[src/rtl/tdc_pkg.sv]
// Shared types and constants for the TDC pair combiner path.
package tdc_pkg;

  typedef enum logic {
    S_A = 1'b0,
    S_B = 1'b1
  } pair_state_t;

  localparam logic MODE_SUM  = 1'b0;
  localparam logic MODE_DIFF = 1'b1;

  localparam int DVAL_LEN_DEF = 16;

endpackage

[src/rtl/tdc_sat_clip.sv]
// Arithmetic right shift, then narrow to OUT_W with saturation (PAIR_SAT_EN)
// or plain wrap-around (default build, sat tied low).
module tdc_sat_clip #(
  parameter int IN_W  = 39,
  parameter int OUT_W = 20,
  parameter int SHIFT = 0
) (
  input  logic signed [IN_W-1:0]  din,
  output logic        [OUT_W-1:0] dout,
  output logic                    sat
);

  logic signed [IN_W-1:0] shifted;
  assign shifted = din >>> SHIFT;

`ifdef PAIR_SAT_EN
  generate
    if (OUT_W >= IN_W) begin : g_wide
      assign dout = OUT_W'(shifted);
      assign sat  = 1'b0;
    end else begin : g_clip
      // Value fits only when every bit from the sign down to OUT_W-1 agrees.
      logic [IN_W-OUT_W:0] top;
      logic                ovf;
      assign top = shifted[IN_W-1:OUT_W-1];
      assign ovf = ~((&top) | ~(|top));

      // NOTE: outputs get defaults before the if so no latch is inferred.
      always_comb begin
        dout = shifted[OUT_W-1:0];
        sat  = 1'b0;
        if (ovf) begin
          sat  = 1'b1;
          dout = shifted[IN_W-1] ? {1'b1, {(OUT_W-1){1'b0}}}
                                 : {1'b0, {(OUT_W-1){1'b1}}};
        end
      end
    end
  endgenerate
`else
  generate
    if (OUT_W >= IN_W) begin : g_wide
      assign dout = OUT_W'(shifted);
    end else begin : g_wrap
      logic unused_high;
      assign unused_high = ^shifted[IN_W-1:OUT_W];
      assign dout        = shifted[OUT_W-1:0];
    end
  endgenerate
  assign sat = 1'b0;
`endif

endmodule

[src/rtl/tdc_pair_acc.sv]
// Pairs consecutive samples into A+B / B-A, accumulates 2^ACC_LOG2 pairs and
// publishes a scaled, clipped result with stretched valid. PAIR_SAT_EN selects saturation.
module tdc_pair_acc
  import tdc_pkg::*;
#(
  parameter int IN_W     = 37,
  parameter int OUT_W    = 20,
  parameter int ACC_LOG2 = 0,
  parameter int OUT_LSB  = 0,
  parameter int DVAL_LEN = DVAL_LEN_DEF
) (
  input  logic             clk,
  input  logic             rst,
  input  logic             i_dval,
  input  logic [IN_W-1:0]  i_data,
  input  logic             i_mode,
  input  logic             i_sync,
  output logic [OUT_W-1:0] o_data,
  output logic             o_dval,
  output logic             o_sat,
  output logic             o_drop
);

  localparam int CMB_W  = IN_W + 2;
  localparam int ACC_W  = CMB_W + ACC_LOG2;
  localparam int CNT_W  = ACC_LOG2 + 1;
  localparam int DCNT_W = (DVAL_LEN > 1) ? $clog2(DVAL_LEN) : 1;

  localparam logic [CNT_W-1:0]  GRP_LAST  = CNT_W'((1 << ACC_LOG2) - 1);
  localparam logic [DCNT_W-1:0] DVAL_LOAD = DCNT_W'(DVAL_LEN - 1);

  pair_state_t              state;
  logic [IN_W-1:0]          a_q;
  logic signed [CMB_W-1:0]  a_ext, b_ext, comb_next, comb_q;
  logic                     comb_v;

  logic signed [ACC_W-1:0]  acc_q, sum_next, res_q;
  logic [CNT_W-1:0]         grp_cnt;
  logic                     grp_last, res_v;

  logic [OUT_W-1:0]         clip_data;
  logic                     clip_sat;
  logic [DCNT_W-1:0]        dcnt;

  // Both operands are unsigned, so two zero guard bits keep A+B and B-A exact.
  assign a_ext     = signed'({2'b00, a_q});
  assign b_ext     = signed'({2'b00, i_data});
  assign comb_next = (i_mode == MODE_DIFF) ? (b_ext - a_ext) : (a_ext + b_ext);

  // NOTE: all state below uses non-blocking assignments so every register
  // samples pre-edge values regardless of statement order.
  always_ff @(posedge clk or negedge rst) begin
    if (!rst) begin
      // NOTE: A is cleared too, so a half pair never survives a reset.
      state  <= S_A;
      a_q    <= '0;
      comb_q <= '0;
      comb_v <= 1'b0;
      o_drop <= 1'b0;
    end else begin
      comb_v <= 1'b0;
      o_drop <= 1'b0;
      if (i_sync) begin
        o_drop <= (state == S_B);
        if (i_dval) begin
          a_q   <= i_data;
          state <= S_B;
        end else begin
          state <= S_A;
        end
      end else if (i_dval) begin
        unique case (state)
          S_A: begin
            a_q   <= i_data;
            state <= S_B;
          end
          S_B: begin
            comb_q <= comb_next;
            comb_v <= 1'b1;
            state  <= S_A;
          end
        endcase
      end
    end
  end

  assign sum_next = acc_q + ACC_W'(comb_q);
  assign grp_last = (grp_cnt == GRP_LAST);

  always_ff @(posedge clk or negedge rst) begin
    if (!rst) begin
      acc_q   <= '0;
      grp_cnt <= '0;
      res_q   <= '0;
      res_v   <= 1'b0;
    end else begin
      res_v <= 1'b0;
      if (comb_v) begin
        if (grp_last) begin
          res_q   <= sum_next;
          res_v   <= 1'b1;
          acc_q   <= '0;
          grp_cnt <= '0;
        end else begin
          acc_q   <= sum_next;
          grp_cnt <= grp_cnt + 1'b1;
        end
      end
    end
  end

  tdc_sat_clip #(
    .IN_W  (ACC_W),
    .OUT_W (OUT_W),
    .SHIFT (OUT_LSB)
  ) u_clip (
    .din  (res_q),
    .dout (clip_data),
    .sat  (clip_sat)
  );

  // A new result reloads the stretcher, so back-to-back results keep o_dval high.
  always_ff @(posedge clk or negedge rst) begin
    if (!rst) begin
      o_data <= '0;
      o_sat  <= 1'b0;
      o_dval <= 1'b0;
      dcnt   <= '0;
    end else if (res_v) begin
      o_data <= clip_data;
      o_sat  <= clip_sat;
      o_dval <= 1'b1;
      dcnt   <= DVAL_LOAD;
    end else if (dcnt != '0) begin
      dcnt <= dcnt - 1'b1;
    end else begin
      o_dval <= 1'b0;
    end
  end

endmodule
[config.mk]
export PLATFORM = asap7
export DESIGN_NAME = tdc_pair_acc
export DESIGN_NICKNAME = d
export VERILOG_FILES = /design/src/rtl/tdc_pkg.sv /design/src/rtl/tdc_sat_clip.sv /design/src/rtl/tdc_pair_acc.sv
export SDC_FILE = /design/constraint.sdc
export NUM_CORES = 1
export LEC_CHECK = 0
export ABC_AREA = 1
export BUFFER_PORTS_ARGS = -buffer_cell BUFx2_ASAP7_75t_R
export CORE_MARGIN = 3
export CORE_UTILIZATION = 45
export CORNER = BC
export DETAILED_ROUTE_END_ITERATION = 10
export GPL_TIMING_DRIVEN = 0
export HOLD_SLACK_MARGIN = 2.0
export SKIP_LAST_GASP = 1
export SYNTH_ARGS = -nofsm -noshare
export SYNTH_HDL_FRONTEND = slang
export SYNTH_HIERARCHICAL = 1
export SYNTH_MINIMUM_KEEP_SIZE = 0
export SYNTH_SLANG_ARGS = --single-unit
[constraint.sdc]
# times in ps, capacitances in fF
create_clock -name clk -period 310 [get_ports clk]
set_input_delay 15.5 -clock clk [delete_from_list [all_inputs] [get_ports clk]]
set_output_delay 15.5 -clock clk [all_outputs]
set_load 2 [all_outputs]
==> out/results.tsv, run 1 <==
metric	value	unit
end_kind	register	
drive_gt1_share	28.8	%
power_leakage	60.0	nW
detailroute.via_count	6780	
cts_tree	done	
setup_viol	0	
cp-start-kind	register	
grt_use_m4	1.80	%
vdd_ir_drop_max	0.00468	V
die_y	21.1	um
worstMarginPinSlew	87.7	ps
cts_buffers	9	
pre_cts_slack	53.7	ps
worstPathArrival	298	ps
cts_max_level	3	
avgSynthCellArea	0.123	um2
grt_pass1_wl	3080	um
relSlewSlack	72.6	%
dieArea	443	um2
outcome	finished, final reports clean	
timing.fmax	3.82	GHz
core	219	um2
rows	54	
fillCellCount	1340	
rsz0062_at_grt	no	
grtUsageTotal	5.36	%
rrSetupSlack	48	ps
area_growth	15.4	%
synth_cells	831	
ff2ff_path_depth	11	
r2r-end	comb_q[10]$_DFFE_PN0P_	
drc	0	
gp_congestion	0.564	
wirelength	1920	um
fin_nets	1063	
path_max_fanout	7	
hpwl	1570	um
worstPathRequired	346	ps
setup_slack	48.0	ps
grt_overflow	0	
slew_violations	0	
clock_latency	51	ps
regToRegStartpoint	a_q[1]$_DFFE_PN0P_	
criticalPathCategory	register to register	
synthesis.area	102	um2
gr-max-usage-layer	M2	
route.detailed.wl_per_inst	1.69	um
dpl_cell_area	112	um2
hold_viol_final	0	
cts.sinks	90	
startpoint	a_q[1]$_DFFE_PN0P_	
fin_util	53.8	%
port_buffers	39	
grt_util_m3	10.7	%
drtAntennaViolNets	0	
use_m2	12.1	%
powerDensity	16800	nW/um2
drt_iter0_drc	106	
root_buffer	BUFx4	
skew	5.23	ps
viasPerCell	5.99	
die_x	21.1	um
clk_path_buf_depth	2	
hold_class	primary input to register	
first_pass_iters	3	
io_pins	65	
period_share	84.5	%
drv_cap	0	
crit_end	comb_q[10]$_DFFE_PN0P_	
grt_pass1_vias	6270	
grt_max_degree	91	
hold-path-cell-count	4	
start_util	46.6	%
setup_tns	0	ps
clk_pin_slew	23	ps
fin_area	118	um2
yosysWarnings	33	
n_antenna_cell	0	
period_minus_slack	262	ps
-- cell type report --
class                   count  area, um2  share of cell area (%)
flip-flops and latches     90       34.1                    29.0
plain buffers              68       5.77                    4.91
tie cells                  91       3.98                    3.38
clock buffers              10      0.991                   0.843
multi-input cells         538       55.9                    47.5
well taps                 108       3.15                    2.68
clock inverters             6      0.802                   0.681
inverters                 133       6.05                    5.14
repair buffers             88       6.91                    5.87
-- where the power goes --
group | total, mW | internal (mW) | switching (mW)
Sequential | 0.712 | 0.603 | 0.109
Clock | 0.258 | 0.0895 | 0.169
Combinational | 1.01 | 0.478 | 0.528
Total | 1.98 | 1.17 | 0.805
-- layer usage --
metal  part of all wire (%)  wire length (um)
M2                       42               796
M3                       48               915
M4                      7.5               143
M5                      3.1                60
M6                        0                 0
M7                        0                 0
-- how the worst min path moves through the flow --
stage | start | to | slack, ps
4_1_cts | i_data[18] | a_q[18]$_DFFE_PN0P_ | 2
3_3_place_gp | i_sync | o_drop$_DFF_PN0_ | 29
3_5_place_dp | i_sync | o_drop$_DFF_PN0_ | 29
6_report | i_data[1] | comb_q[1]$_DFFE_PN0P_ | 4
5_1_grt | i_data[1] | comb_q[1]$_DFFE_PN0P_ | 3
2_1_floorplan | rst | a_q[0]$_DFFE_PN0P_ | -1
-- flip-flops by register name, summed over array words and instances (netlist names) --
register and cells:
res_v 1, comb_v 1, o_sat 1, o_dval 1, comb_q 20, o_data 20
dcnt 4, res_q 20, state 1, o_drop 1, a_q 20
-- cells in the final DEF, fill, tap and decap left out, types with 6 or more instances in the layout --
cell type,n
BUFx2,140
INVx1,121
NOR2x1,117
AO21x1,100
DFFASRHQNx1,90
TIEHIx1,90
OAI21x1,64
NAND2x1,62
AOI21x1,47
AND2x2,34
XOR2x2,32
AND3x1,24
XNOR2x2,13
OA21x2,12
BUFx4,10
INVx2,8
NOR2x2,7
INVx3,6
BUFx4f,6
MAJx2,6
-- critical path, stage by stage (launching register included) --
cell	delay, ps
DFFASRHQNx1	61
INVx3	24
FAx1	26
AOI21x1	19
INVx1	10
AOI21x1	12
OAI21x1	13
AOI21x1	17
NOR2x1	9
AO21x1	18
XOR2x2	24
AO21x1	13
-- what timing repair did --
action	4_1_cts	5_1_grt
setup buffers	0	0
hold endpoints to repair	20	28
resized for setup	0	0
hold buffers	41	6
-- per-stage QoR --
step / hold slack (ps) / cells / total power, mW
global route: 3.38 / 1132 / 2.07
finish: 3.99 / 1132 / 1.98
floorplan: -1.40 / 920 / 1.57
detailed placement: 29.2 / 1067 / 1.73
CTS: 2.28 / 1124 / 1.99
global placement: 28.7 / 1067 / 1.72
No activity file was read; power rests on OpenSTA's default activity.
==> run 2: changes to the inputs <==
--- a/config.mk
+++ b/config.mk
@@ -13,6 +13,7 @@
 export DETAILED_ROUTE_END_ITERATION = 10
 export GPL_TIMING_DRIVEN = 0
 export HOLD_SLACK_MARGIN = 2.0
+export PLACE_DENSITY = 0.66
 export SKIP_LAST_GASP = 1
 export SYNTH_ARGS = -nofsm -noshare
 export SYNTH_HDL_FRONTEND = slang
==> constraint.sdc (replaced) <==
# times in ps, capacitances in fF
create_clock -name clk -period 230 [get_ports clk]
set_input_delay 11.5 -clock clk [delete_from_list [all_inputs] [get_ports clk]]
set_output_delay 11.5 -clock clk [all_outputs]
set_load 2 [all_outputs]
==> run 2 against run 1 <==
The flow now finishes with violations (negative setup slack). Worst hold slack gained 0.57 ps. Non-clock buffer count grew 26. Register-to-register slack lost 70 ps. Utilization grew 1.4 points. Critical path type unchanged. Critical path depth is the same. Largest power group unchanged. Combinational power grew 40%. Largest cell class unchanged. Critical endpoint unchanged.
==> out/results.tsv, run 2 (same netlist as run 1, synthesis figures left out) <==
metric	value	unit	change
gp_congestion	0.556		-1.4%
drt_iter0_drc	140		+32%
relSlewSlack	58.9	%	-14 points
whs	4.57	ps	+0.573 ps
cts.sinks	90		unchanged
slew_violations	0		unchanged
period_minus_slack	252	ps	-10.4 ps
skew	5.57	ps	+0.333 ps
outcome	complete, but fails checks		
cts_max_level	3		unchanged
layout_common_cells	BUFx2 (141), INVx1 (119), NOR2x1 (115)		
regToRegStartpoint	a_q[0]$_DFFE_PN0P_		
grt_pass1_wl	3100	um	+0.62%
vdd_ir_drop_max	0.00662	V	+41%
grt_pass1_vias	6388		+1.9%
setup_tns	-114	ps	-114 ps
drv_cap	0		unchanged
rsz0062_at_grt	yes		
drtAntennaViolNets	0		unchanged
startpoint	a_q[0]$_DFFE_PN0P_		
dpl_cell_area	112	um2	unchanged
rows	54		unchanged
setup_viol	10		+10
detailroute.via_count	6954		+2.6%
hpwl	1550	um	-1.3%
fin_util	55.2	%	+1.4 points
criticalPathCategory	register to register		
timing.fmax	3.97	GHz	+4.1%
dieArea	443	um2	unchanged
die_x	21.1	um	unchanged
fillCellCount	1297		-3.2%
path_max_fanout	4		-3
die_y	21.1	um	unchanged
hold_class	primary input to register		
violations	negative setup slack		
start_util	46.6	%	unchanged
end_kind	register		
worstMarginPinSlew	132	ps	+43.9 ps
fin_nets	1089		+2.4%
drive_gt1_share	31.0	%	+2.2 points
clk_path_buf_depth	2		unchanged
viasPerCell	6.01		+0.26%
min_from	i_sync		
clk_pin_slew	24	ps	+2 ps
hold_viol_final	0		unchanged
power_leakage	62.7	nW	+4.4%
root_buffer	BUFx4		
cp-start-kind	register		
period_share	109	%	+25 points
grt_max_degree	91		unchanged
drc	0		unchanged
first_pass_iters	4		+1
final_common_cell	BUFx2		
powerDensity	22700	nW/um2	+35%
worstPathArrival	288	ps	-10 ps
port_buffers	39		unchanged
worstPathRequired	266	ps	-80 ps
route.detailed.wl_per_inst	1.66	um	-2.1%
rrSetupSlack	-22	ps	-70 ps
n_antenna_cell	0		unchanged
fin_area	121	um2	+2.6%
grt_overflow	0		unchanged
io_pins	65		unchanged
cts_buffers	9		unchanged
core	219	um2	unchanged
cts_tree	done		
grtUsageTotal	5.34	%	-0.026 points
clock_latency	52	ps	about the same
area_growth	18.4	%	
pre_cts_slack	-23.3	ps	-77.0 ps
setup_slack	-21.6	ps	-69.6 ps
wirelength	1920	um	+0.16%
run 2: cell count changes in the layout (fill, tap and decap cells not counted), moves of 2 or more:
cell / before / now
INVx1: 121 / 119
AND2x2: 34 / 31
NOR2x2: 7 / 9
INVx2: 8 / 10
BUFx3: 4 / 27
AND2x4: 3 / 6
NOR2x1: 117 / 115
INVx5: 3 / 1
run 2: what timing repair did:
| action | in CTS | in global routing |
|---|---|---|
| pin swaps | 19 | 35 |
| resized for setup | 2 | 7 |
| setup buffers | 18 | 8 |
| hold buffers | 45 | 4 |
| hold endpoints to repair | 22 | 37 |
| setup endpoints to repair | 13 | 21 |
run 2: cell type report:
| type | count | area [um2] | share of cell area [%] |
|---|---|---|---|
| clock buffers | 10 | 1.15 | 0.954 |
| inverters | 133 | 6.09 | 5.05 |
| multi-input cells | 538 | 56.2 | 46.6 |
| clock inverters | 6 | 0.991 | 0.821 |
| tie cells | 91 | 3.98 | 3.30 |
| well taps | 108 | 3.15 | 2.61 |
| flip-flops and latches | 90 | 34.1 | 28.3 |
| repair buffers | 114 | 9.21 | 7.63 |
| plain buffers | 68 | 5.77 | 4.78 |
run 2: worst max-delay path, stage by stage, from the launching register on:
cell and delay (ps):
DFFASRHQNx1 53, INVx1 13, NAND2x1 12, INVx1 11
FAx1 28, NOR2x1 17, OAI21x1 18, OAI21x1 12
AOI21x1 18, AO21x1 16, XOR2x2 24, AO21x1 13
run 2: power by group:
part           internal, mW  switching [mW]
logic                 0.685           0.729
registers             0.813           0.143
clock network         0.144           0.231
total                  1.64            1.10
run 2: final timing paths:
check	to	cells past startpoint
max	comb_q[10]$_DFFE_PN0P_	11
min	o_drop$_DFF_PN0_	6
max reg2reg	comb_q[10]$_DFFE_PN0P_	11
min reg2reg	comb_q[11]$_DFFE_PN0P_	1
max in group asynchronous	res_q[18]$_DFFE_PN0P_	5
min in group asynchronous	o_data[8]$_DFFE_PN0P_	5
run 2: routing by layer:
metal | vias up | share of wire, % | wire, um | global-route usage [%]
M3 | 207 | 48 | 924 | 10.7
M4 | 38 | 8.4 | 161 | 1.67
M5 | 0 | 2.9 | 56 | 1.43
M6 | 0 | 0 | 0 | 0
M7 | - | 0 | 0 | 0
M2 | 3805 | 40 | 776 | 12.1
M1 | 2904 | - | - | -
run 2: stage by stage:
step           cells  power (mW)
2_1_floorplan    920        2.12
4_1_cts         1146        2.75
6_report        1158        2.74
5_1_grt         1158        2.87
3_5_place_dp    1067        2.33
3_3_place_gp    1067        2.32
